[config.mk]
export PLATFORM = ihp-sg13g2
export DESIGN_NAME = instr_mem_loader_flat
export DESIGN_NICKNAME = d
export VERILOG_FILES = /design/src/rtl/instr_mem_loader_if.sv /design/src/rtl/instr_mem_loader.sv /design/src/flat_wrapper.sv
export SDC_FILE = /design/constraint.sdc
export NUM_CORES = 1
export LEC_CHECK = 0
export BUFFER_PORTS_ARGS = -buffer_cell sg13g2_buf_4
export CORE_ASPECT_RATIO = 0.8
export CORE_MARGIN = 20
export CORE_UTILIZATION = 25
export CTS_CLUSTER_SIZE = 6
export DETAILED_ROUTE_END_ITERATION = 8
export GPL_TIMING_DRIVEN = 1
export PLACE_DENSITY_LB_ADDON = 0.08
export SLEW_MARGIN = 25
export SYNTH_ARGS = -nofsm -noshare
export SYNTH_HDL_FRONTEND = slang
export SYNTH_SLANG_ARGS = --single-unit
export TNS_END_PERCENT = 100
[constraint.sdc]
create_clock -name clk -period 4.6 [get_ports clk]
set_clock_uncertainty 0.05 [all_clocks]
set_input_delay 0.46 -clock clk [delete_from_list [all_inputs] [get_ports clk]]
set_output_delay 0.46 -clock clk [all_outputs]
set_load 0.02 [all_outputs]
[src/rtl/instr_mem_loader_if.sv]
// Byte-stream input and instruction-memory write port of the program loader.
// slave = loader side, master = host link / memory side.
interface instr_mem_loader_if #(
  parameter int WIDTH     = 32,
  parameter int ADR_WIDTH = 8
);
  logic                 byte_valid;
  logic [7:0]           byte_data;
  logic                 byte_ready;
  logic                 mem_we;
  logic [ADR_WIDTH-1:0] mem_addr;
  logic [WIDTH-1:0]     mem_wdata;

  modport master (
    output byte_valid, byte_data,
    input  byte_ready, mem_we, mem_addr, mem_wdata
  );

  modport slave (
    input  byte_valid, byte_data,
    output byte_ready, mem_we, mem_addr, mem_wdata
  );
endinterface

[src/rtl/instr_mem_loader.sv]
// Length-prefixed byte-stream loader for the instruction RAM; holds the core in reset until loaded.
// Optional trailing XOR checksum byte enabled by LOADER_CHECKSUM_EN.
module instr_mem_loader #(
  parameter int WIDTH     = 32,
  parameter int DEPTH     = 256,
  parameter int ADR_WIDTH = $clog2(DEPTH)
) (
  input  logic              clk,
  input  logic              rst,
  instr_mem_loader_if.slave bus,
  output logic              cpu_rst,
  output logic              done,
  output logic              err
);
  // state  | meaning
  // S_LEN  | waiting for length byte L (word count L+1)
  // S_DATA | packing payload bytes little-endian, one write per word
  // S_CSUM | waiting for checksum byte (checksum build only)
  // S_FIN  | final write pulse in flight
  // S_DONE | image loaded, core released
  // S_ERR  | load aborted, core held in reset

  localparam int BYTES = WIDTH / 8;
  localparam int BCW   = (BYTES > 1) ? $clog2(BYTES) : 1;
  localparam logic [BCW-1:0] LAST_BYTE = BCW'(BYTES - 1);

  typedef enum logic [2:0] {
    S_LEN, S_DATA, S_CSUM, S_FIN, S_DONE, S_ERR
  } state_t;

  state_t               state;
  logic [ADR_WIDTH-1:0] word_last;
  logic [ADR_WIDTH-1:0] word_addr;
  logic [BCW-1:0]       byte_cnt;
  logic [WIDTH-1:0]     word_buf;
  logic [WIDTH-1:0]     word_next;
  logic                 xfer;
`ifdef LOADER_CHECKSUM_EN
  logic [7:0]           csum;
`endif

  assign xfer = bus.byte_valid && bus.byte_ready;

  always_comb begin
    word_next = word_buf;
    for (int k = 0; k < BYTES; k++) begin
      if (byte_cnt == BCW'(k)) word_next[8*k +: 8] = bus.byte_data;
    end
  end

  always_ff @(posedge clk or posedge rst) begin
    if (rst) begin
      state          <= S_LEN;
      cpu_rst        <= 1'b1;
      bus.byte_ready <= 1'b1;
      bus.mem_we     <= 1'b0;
      bus.mem_addr   <= '0;
      bus.mem_wdata  <= '0;
      done           <= 1'b0;
      err            <= 1'b0;
      word_last      <= '0;
      word_addr      <= '0;
      byte_cnt       <= '0;
      word_buf       <= '0;
`ifdef LOADER_CHECKSUM_EN
      csum           <= '0;
`endif
    end else begin
      bus.mem_we <= 1'b0;
      case (state)
        S_LEN: begin
          if (xfer) begin
            if (32'(bus.byte_data) >= DEPTH) begin
              state          <= S_ERR;
              err            <= 1'b1;
              bus.byte_ready <= 1'b0;
            end else begin
              word_last <= bus.byte_data[ADR_WIDTH-1:0];
              word_addr <= '0;
              byte_cnt  <= '0;
`ifdef LOADER_CHECKSUM_EN
              csum      <= '0;
`endif
              state     <= S_DATA;
            end
          end
        end
        S_DATA: begin
          if (xfer) begin
            word_buf <= word_next;
`ifdef LOADER_CHECKSUM_EN
            csum     <= csum ^ bus.byte_data;
`endif
            if (byte_cnt == LAST_BYTE) begin
              byte_cnt      <= '0;
              bus.mem_we    <= 1'b1;
              bus.mem_addr  <= word_addr;
              bus.mem_wdata <= word_next;
              // Address is held on the last word so a full-depth load never wraps.
              if (word_addr == word_last) begin
`ifdef LOADER_CHECKSUM_EN
                state          <= S_CSUM;
`else
                state          <= S_FIN;
                bus.byte_ready <= 1'b0;
`endif
              end else begin
                word_addr <= word_addr + ADR_WIDTH'(1);
              end
            end else begin
              byte_cnt <= byte_cnt + BCW'(1);
            end
          end
        end
`ifdef LOADER_CHECKSUM_EN
        S_CSUM: begin
          if (xfer) begin
            bus.byte_ready <= 1'b0;
            if (bus.byte_data == csum) begin
              state   <= S_DONE;
              done    <= 1'b1;
              cpu_rst <= 1'b0;
            end else begin
              state <= S_ERR;
              err   <= 1'b1;
            end
          end
        end
`endif
        S_FIN: begin
          state   <= S_DONE;
          done    <= 1'b1;
          cpu_rst <= 1'b0;
        end
        default: begin
        end
      endcase
    end
  end
endmodule
[src/flat_wrapper.sv]
// flat-port wrapper written by rule: the top's interface ports become plain ports
module instr_mem_loader_flat 
#(
  parameter int WIDTH     = 32,
  parameter int DEPTH     = 256,
  parameter int ADR_WIDTH = $clog2(DEPTH)
)
  (clk, rst, cpu_rst, done, err, bus_byte_valid, bus_byte_data, bus_byte_ready, bus_mem_we, bus_mem_addr, bus_mem_wdata);
  instr_mem_loader_if #(.WIDTH(WIDTH), .ADR_WIDTH(ADR_WIDTH)) bus_i ();
  input  logic clk;
  input  logic rst;
  output logic cpu_rst;
  output logic done;
  output logic err;
  input wire logic [$bits(bus_i.byte_valid)-1:0] bus_byte_valid;
  input wire logic [$bits(bus_i.byte_data)-1:0] bus_byte_data;
  output wire logic [$bits(bus_i.byte_ready)-1:0] bus_byte_ready;
  output wire logic [$bits(bus_i.mem_we)-1:0] bus_mem_we;
  output wire logic [$bits(bus_i.mem_addr)-1:0] bus_mem_addr;
  output wire logic [$bits(bus_i.mem_wdata)-1:0] bus_mem_wdata;
  assign bus_i.byte_valid = bus_byte_valid;
  assign bus_i.byte_data = bus_byte_data;
  assign bus_byte_ready = bus_i.byte_ready;
  assign bus_mem_we = bus_i.mem_we;
  assign bus_mem_addr = bus_i.mem_addr;
  assign bus_mem_wdata = bus_i.mem_wdata;
  instr_mem_loader #(.WIDTH(WIDTH), .DEPTH(DEPTH), .ADR_WIDTH(ADR_WIDTH)) u_core (.clk(clk), .rst(rst), .bus(bus_i), .cpu_rst(cpu_rst), .done(done), .err(err));
endmodule
# Yosys cells after proc, flatten, opt, wreduce, memory -nomap -nowiden
# Index checks and enable logic that the tools add are counted.
# W data, S select, Z words.
[classes]
mux = 21
n_reduce_logical = 12
eq_ne = 11
add_sub_neg = 2
[ops]
columns = ["cell", "count"]
rows = [
  ["$mux W8", 8],
  ["$pmux W8 S2", 1],
  ["$mux W3", 4],
  ["$reduce_and A5 Y1", 2],
  ["$pmux W3 S3", 1],
  ["$add A8 B1 Y8 const B", 1],
  ["$eq A8 B8 Y1", 1],
  ["$ne A2 B1 Y1 const B", 4],
  ["$mux W2", 3],
  ["$reduce_and A3 Y1", 2],
  ["$eq A2 B2 Y1 const B", 2],
  ["$pmux W2 S2", 1],
  ["$reduce_and A2 Y1", 2],
  ["$reduce_and A4 Y1", 1],
  ["$eq A3 B1 Y1 const B", 1],
  ["$eq A3 B2 Y1 const B", 1],
  ["$logic_not A3 Y1", 1],
  ["$mux W1", 3],
  ["$reduce_bool A3 Y1", 1],
  ["$add A2 B1 Y2 const B", 1],
  ["$eq A2 B1 Y1 const B", 1],
  ["$logic_not A2 Y1", 1],
  ["$ne A2 B2 Y1 const B", 1],
  ["$reduce_bool A2 Y1", 1],
  ["$logic_and A1 B1 Y1", 1],
]
[totals]
word_cells = 57
output_inout_bits = 45
input_bits = 11
regBits = 97

# Depth between registers and ports, before layout
# Gate-level depths: netlist of run 1.
[logic_depth]
word_depth = 5
depth_mapped = 9
mapped_depth_nobuf = 5

# Worst setup path before layout of run 1
# No wires, ideal clock.
[synth_path]
kind = "in2reg"
from = "input bus_byte_valid"
to = "register u_core.bus.mem_wdata[0] (netlist name)"
t_arrival_ns = 1.225
path_buffers = 3
setup_slack_ns = 3.203
t_required_ns = 4.428
setup_time_ns = 0.122
path_stages = 7
path_cell_list = "nor2b_2 > and2_1 > buf_4 > and3_1 > buf_8 > buf_16 > mux2_1"
[synth_via]
elab_chain_len = 2
[synth_rtl]
columns = ["element", "line_no", "source"]
rows = [
  ["start, declared", "flat_wrapper.sv:15", "input wire logic [$bits(bus_i.byte_valid)-1:0] bus_byte_valid;"],
  ["$logic_and A1 B1 Y1", "instr_mem_loader.sv:42", "assign xfer = bus.byte_valid && bus.byte_ready;"],
  ["$reduce_and A3 Y1 (no source line)", "n/a", ""],
]
# No other way between the ends.
# A chain may end at the register's enable or synchronous reset.

# Worst setup path in the final report of run 1
[layout_path]
from = "input bus_byte_valid"
to = "register u_core.bus.mem_wdata[3] (netlist name)"
[layout_via]
elab_chain_len = 2
[layout_rtl]
columns = ["element", "line_no"]
rows = [
  ["$logic_and A1 B1 Y1", "instr_mem_loader.sv:42"],
  ["$reduce_and A3 Y1 (no source line)", "n/a"],
]
# No other way between the ends.

==> impl_metrics.tcl, run 1 <==
set metrics [dict create \
    drc 0 \
    netlist_instances 261 \
    ys_top_cells_by_area "dfrbpq_1 (63%), mux2_1 (19%), buf_16 (3.3%)" \
    clockRootBuffer "buf_8" \
    synthFlopType "dfrbpq_1" \
    die_h_microns 189 \
    cts_setup_buffers 0 \
    portBuffers 54 \
    worstRegToRegCells 8 \
    finalHoldViolations 0 \
    dr_wl_metal4_microns 0 \
    cts_buffer_depth 2 \
    ir_worst_vdd_v 0.00285 \
    dr_wl_metal3_microns 6110 \
    wirelength_microns 12000 \
    min_to "u_core.cpu_rst$_DFFE_PP1P_" \
    drive_above_1_share_pct 23.4 \
    first_pass_iters 2 \
    ys_seq_area_share_pct 62.9 \
    cpMostUsedCell "buf_1" \
    rsz0062_at_grt "no" \
    die-area_sq_um 42700 \
    grt_max_degree 17 \
    timing.rr.start "u_core.state[1]$_DFFE_PP0P_" \
    diodes 0 \
    synth.top_cell.area_share_pct 62.9 \
    clk_pin_slew_ps 30 \
    path_max_fanout 8 \
    ys_types 32 \
    place_area_sq_um 7520 \
    core_sq_um 26700 \
    cts-resized-gates 0 \
    hold_buffers 0 \
    drt-initial-drc-count 68 \
    highest_layer "Metal3" \
    antenna_found_initial 0 \
    drv_fanout 1 \
    synth_area_leader_cell "dfrbpq_1" \
    tightest_slew_ps 501 \
    path_delay_family "buffers and inverters" \
    postRouteAntennaNets 0 \
    endpoint_kind "flop" \
    netlist_area_sq_um 6930 \
    crit_chain "buf_4 -> nor2b_2 -> and2_1 -> and3_1 -> buf_1 -> buf_1 -> buf_1 -> buf_1 -> mux2_1" \
    place_congestion 0.491 \
    failed_checks "fanout limit" \
    route.detailed.vias_per_inst 6.12 \
    syn-num-nets 272 \
    drv_cap 0 \
    r2r-end "u_core.bus.mem_wdata[3]$_DFFE_PP0P_" \
    num_tap_cells 0 \
    io_pins 56 \
    hp-start "u_core.cpu_rst$_DFFE_PP1P_" \
    cp_num_buf_inv 5 \
    grt_first_pass_wirelength_microns 18700 \
    dp_hpwl_microns 9140 \
    p_clk_share_pct 24.4 \
    status "complete, but fails checks" \
    synth-warning-count 1 \
    layout_min_cycle_time_ps 1940 \
    holdPathStages 2 \
    syn_area_per_cell_sq_um 26.6 \
    power.density_nw_per_um2 380 \
    slowest_delay_ps 260 \
    grt.overflow.total 0 \
    rrSetupSlack_ps 2720 \
    clkSinkCount 89 \
    cts_tree "done" \
    syn_to_final_growth_pct 19.9 \
    period_share_pct 42.2 \
    share_seq_of_total_power_pct 52.7 \
    p_leak_nw 1210 \
    vias 2141 \
    cts-htree-levels 4 \
    p_sw_uw 690 \
    slew_violations 0 \
    finalSetupTns_ps 0 \
    post_drt_wl_per_cell_microns 34.3 \
    start_util_pct 26.0 \
    groute.usage.overall_pct 4.00 \
    fmax_mhz 515 \
    intPower_mw 2.46 \
    final_area_sq_um 8310 \
    nNetsFinal 356 \
    dieWidth_microns 226 \
    rows 38 \
    hold_path_class "reg2reg" \
    required_ps 4730 \
    slew_headroom_pct 80.0 \
    first_global_vias 2509 \
    yosys_register_bits 89 \
    critical_path_arrival_ps 2070 \
    pwr-share-comb_pct 22.9 \
    cts_buffers 17 \
    critPathSlowestCell "and3_1" \
    switching_share_pct 21.9 \
    path_class "in2reg" \
    routedLengthmetal2_microns 5910 \
    setup_viol 0 \
    worstSetupStartpointType "primary input" \
    worstSkewPairLatency_ps 300 \
]
[state kept, by name, summed over array words and instances, names as in the netlist, 2 cells and up]
name	flops
u_core.word_addr	8
u_core.bus.mem_addr	8
u_core.byte_cnt	2
u_core.word_last	8
u_core.bus.mem_wdata	32
u_core.state	3
u_core.word_buf	24
[worst max-delay path by stage]
stage,start,to,cells after the start
floorplan,rst,u_core.bus.byte_ready$_DFFE_PP1P_,1
global placement,bus_byte_valid,u_core.bus.mem_wdata[26]$_DFFE_PP0P_,9
detailed placement,bus_byte_valid,u_core.bus.mem_wdata[2]$_DFFE_PP0P_,9
CTS,bus_byte_valid,u_core.bus.mem_wdata[3]$_DFFE_PP0P_,9
global route,bus_byte_valid,u_core.bus.mem_wdata[3]$_DFFE_PP0P_,9
finish,bus_byte_valid,u_core.bus.mem_wdata[3]$_DFFE_PP0P_,9
[worst min-delay path, cell delays in order, from the launching register on]
cell      delay [ps]
dfrbpq_1         160
inv_1             50
nand2_1           40
[metrics by stage]
step | utilization, % | hold slack (ps) | total power [mW] | cells | worst slack [ps]
after global routing | 31.2 | 258 | 3.31 | 350 | 2540
after CTS | 31.2 | 237 | 3.20 | 350 | 2620
after detailed placement | 28.2 | 229 | 2.42 | 326 | 2300
after floorplan | - | 231 | 2.15 | 261 | 2340
after global placement | 28.2 | 229 | 2.43 | 326 | 2360
final | 31.2 | 242 | 3.15 | 350 | 2660
[final cells by class]
class / count / area [sq um]
fill: 1691 / 18400
timing repair buffer: 79 / 965
clock inverter: 7 / 38.1
clock buffer: 17 / 749
multi-input combinational: 147 / 2130
inverter: 10 / 61.7
tie: 1 / 7.26
sequential: 89 / 4360
[power by group through the flow]
stage	Combinational [mW]	Clock, mW	Sequential (mW)
global placement	0.746	0	1.68
CTS	0.744	0.786	1.67
detailed placement	0.745	0	1.68
floorplan	0.435	0	1.72
global route	0.792	0.817	1.70
finish	0.722	0.771	1.66
[cell usage in the layout, fill, tap and decap left out, types with 2 or more instances in the layout]
| master | Yosys | final |
|---|---|---|
| dfrbpq_1 | 89 | 89 |
| mux2_1 | 72 | 72 |
| buf_4 | 2 | 54 |
| buf_1 | 3 | 25 |
| buf_16 | 5 | 16 |
| inv_1 | 8 | 15 |
| o21ai_1 | 9 | 9 |
| xnor2_1 | 8 | 8 |
| nand4_1 | 7 | 7 |
| a21oi_1 | 6 | 6 |
| nand2_1 | 5 | 5 |
| or3_1 | 5 | 5 |
| and2_1 | 4 | 4 |
| nand2b_1 | 4 | 4 |
| a21o_1 | 4 | 4 |
| nand3_1 | 4 | 4 |
| nor3_2 | 3 | 3 |
| nor2_2 | 2 | 2 |
| nor2b_2 | 2 | 2 |
| nor2_1 | 2 | 2 |
| and3_1 | 2 | 2 |
| a22oi_1 | 2 | 2 |
[layer usage]
metal   global-route usage [%]  vias to the layer above
Metal1                       -                     1164
Metal5                       0                        -
Metal2                    8.73                      977
Metal4                       0                        0
Metal3                    7.39                        0
[cell families (layout without fill, tap and decap cells)]
logic type             count (synthesis)  count (layout)  share of synthesized area, %
flip-flops                            89              89                          62.9
multiplexers                          72              72                          18.8
AND/OR/NAND/NOR                       45              45                          6.99
buffers and inverters                 24             113                          6.26
AO/OA/AOI/OAI                         22              22                          3.22
XOR/XNOR                               8               8                          1.68
other                                  1               1                         0.105
[synth_stat cells (3+ instances only)]
cell type / n
dfrbpq_1: 89
mux2_1: 72
o21ai_1: 9
inv_1: 8
xnor2_1: 8
nand4_1: 7
a21oi_1: 6
buf_16: 5
nand2_1: 5
or3_1: 5
a21o_1: 4
and2_1: 4
buf_8: 4
nand2b_1: 4
nand3_1: 4
buf_1: 3
nor3_2: 3
Power figures use the tool's default switching activity.
==> run 2: changes to the inputs <==
- clock period: 4.6 -> 1.9 ns (I/O delays scaled with it)
==> run 2 against run 1 <==
- the flow still finishes with violations (fanout limit)
- non-clock buffer count rose by 5
- sequential power increased by 140%
- worst hold slack lost 190 ps
- cell count increased by 1.4%
- power grew 140%
- critical path depth down 3
- sequential cell count unchanged
- critical path type is now reg2reg
- combinational power is 140% higher
- via count is 0.33% higher
- register-to-register slack got worse by 2200 ps
- global-route usage grew 0.068 points
==> impl_metrics.tcl, run 2 (synthesized netlist as in run 1, its figures left out) <==
set metrics [dict create \
    route.detailed.vias_per_inst 6.05 \
    p_leak_nw 1210 \
    drc 0 \
    portBuffers 54 \
    largest-register "u_core.bus.mem_wdata" \
    antenna_found_initial 0 \
    slew_violations 0 \
    clkSinkCount 89 \
    nFillCells 1702 \
    mostFrequentLayoutCell "dfrbpq_1" \
    ir_worst_vdd_v 0.00497 \
    post_drt_wl_per_cell_microns 34.4 \
    wirelength_microns 12200 \
    path_max_fanout 8 \
    cts-htree-levels 4 \
    critPathSlowestCell "buf_1" \
    dr_wl_metal3_microns 6180 \
    layout_min_cycle_time_ps 1390 \
    drive_above_1_share_pct 24.8 \
    required_ps 2030 \
    num_tap_cells 0 \
    nNetsFinal 361 \
    reg_top3 "u_core.bus.mem_wdata (32), u_core.word_buf (24)" \
    postRouteAntennaNets 0 \
    cts_buffers 17 \
    clockRootBuffer "buf_8" \
    cp_num_buf_inv 2 \
    first_global_vias 2511 \
    drv_fanout 1 \
    drt-initial-drc-count 80 \
    die-area_sq_um 42700 \
    grt.overflow.total 0 \
    rsz0062_at_grt "no" \
    rows 38 \
    period_share_pct 73.4 \
    die_h_microns 189 \
    totalPowerFinal_mw 7.63 \
    tightest_slew_ps 310 \
    largest_reg_flops 32 \
    path_delay_family "simple AND/OR/NAND/NOR gates" \
    cts_setup_buffers 0 \
    critical_path_arrival_ps 1520 \
    groute.usage.overall_pct 4.07 \
    dp_hpwl_microns 9070 \
    slowest_delay_ps 230 \
    cts_buffer_depth 2 \
    start_util_pct 26.0 \
    hold_buffers 0 \
    drv_cap 0 \
    worstSkewPairLatency_ps 300 \
    slew_headroom_pct 87.6 \
    status "complete, but fails checks" \
    syn_to_final_growth_pct 20.6 \
    setup_viol 0 \
    grt_max_degree 17 \
    endpoint_kind "flop" \
    vias 2148 \
    grt_first_pass_wirelength_microns 18800 \
    hold_path_class "in2reg" \
    first_pass_iters 4 \
    dr_wl_metal4_microns 68 \
    worstSetupStartpointType "flop" \
    finalSetupTns_ps 0 \
    diodes 0 \
    final_cell_mix "dfrbpq_1 (89), mux2_1 (72), buf_4 (54)" \
    finalHoldViolations 0 \
    cts-resized-gates 0 \
    dieWidth_microns 226 \
    io_pins 56 \
    routedLengthmetal2_microns 5970 \
    place_congestion 0.489 \
    cts_tree "done" \
    power.density_nw_per_um2 913 \
    clk_pin_slew_ps 30 \
    crit_chain "nor2_1 -> and2_1 -> and3_1 -> buf_2 -> buf_1 -> mux2_1" \
    path_class "reg2reg" \
    core_sq_um 26700 \
    fmax_mhz 717 \
    failed_checks "fanout limit" \
]
[run 2: changes by cell type in the layout (fill, tap and decap cells not counted)]
cell and delta:
buf_2 +5, inv_1 -1, inv_2 +1
[run 2: final cells by class]
class	instances	area, sq um	area share [%]
clock buffers	17	749	8.96
clock inverters	7	38.1	0.456
inverters	10	63.5	0.760
multi-input cells	147	2130	25.5
flip-flops and latches	89	4360	52.2
tie cells	1	7.26	0.0868
repair buffers	84	1010	12.1
[run 2: routing by layer]
| metal | global-route usage [%] | share of wire [%] | up-vias |
|---|---|---|---|
| Metal2 | 8.70 | 49 | 962 |
| Metal1 | - | - | 1178 |
| Metal5 | 0 | 0 | - |
| Metal3 | 7.66 | 51 | 8 |
| Metal4 | 0 | 0.56 | 0 |
[run 2: final timing paths]
check                      depth (start not counted)  slack, ps                              endpoint                        start
max in group asynchronous                          4       1200  u_core.bus.mem_wdata[15]$_DFFE_PP0P_                          rst
min                                                2         50       u_core.word_buf[16]$_DFFE_PP0P_             bus_byte_data[0]
max                                                6        510  u_core.bus.mem_wdata[12]$_DFFE_PP0P_  u_core.state[1]$_DFFE_PP0P_
min in group asynchronous                          3        300   u_core.bus.mem_wdata[6]$_DFFE_PP0P_                          rst
max reg2reg                                        6        510  u_core.bus.mem_wdata[12]$_DFFE_PP0P_  u_core.state[1]$_DFFE_PP0P_
min reg2reg                                        2        240            u_core.cpu_rst$_DFFE_PP1P_   u_core.cpu_rst$_DFFE_PP1P_
[run 2: per-stage QoR]
step	cell area, sq um	hold slack [ps]	cells	setup WS (ps)	utilization, %
3_5_place_dp	7570	240	331	375	28.4
6_report	8360	53.3	355	505	31.3
2_1_floorplan	6930	231	261	676	-
3_3_place_gp	7570	231	331	414	28.4
4_1_cts	8360	35.9	355	478	31.3
5_1_grt	8360	21.5	355	366	31.3
[run 2: where the power goes]
group	total (mW)	switching [mW]	internal [mW]
Combinational	1.75	0.726	1.03
Clock	1.86	0.589	1.27
Sequential	4.02	0.348	3.67
Total	7.63	1.66	5.97
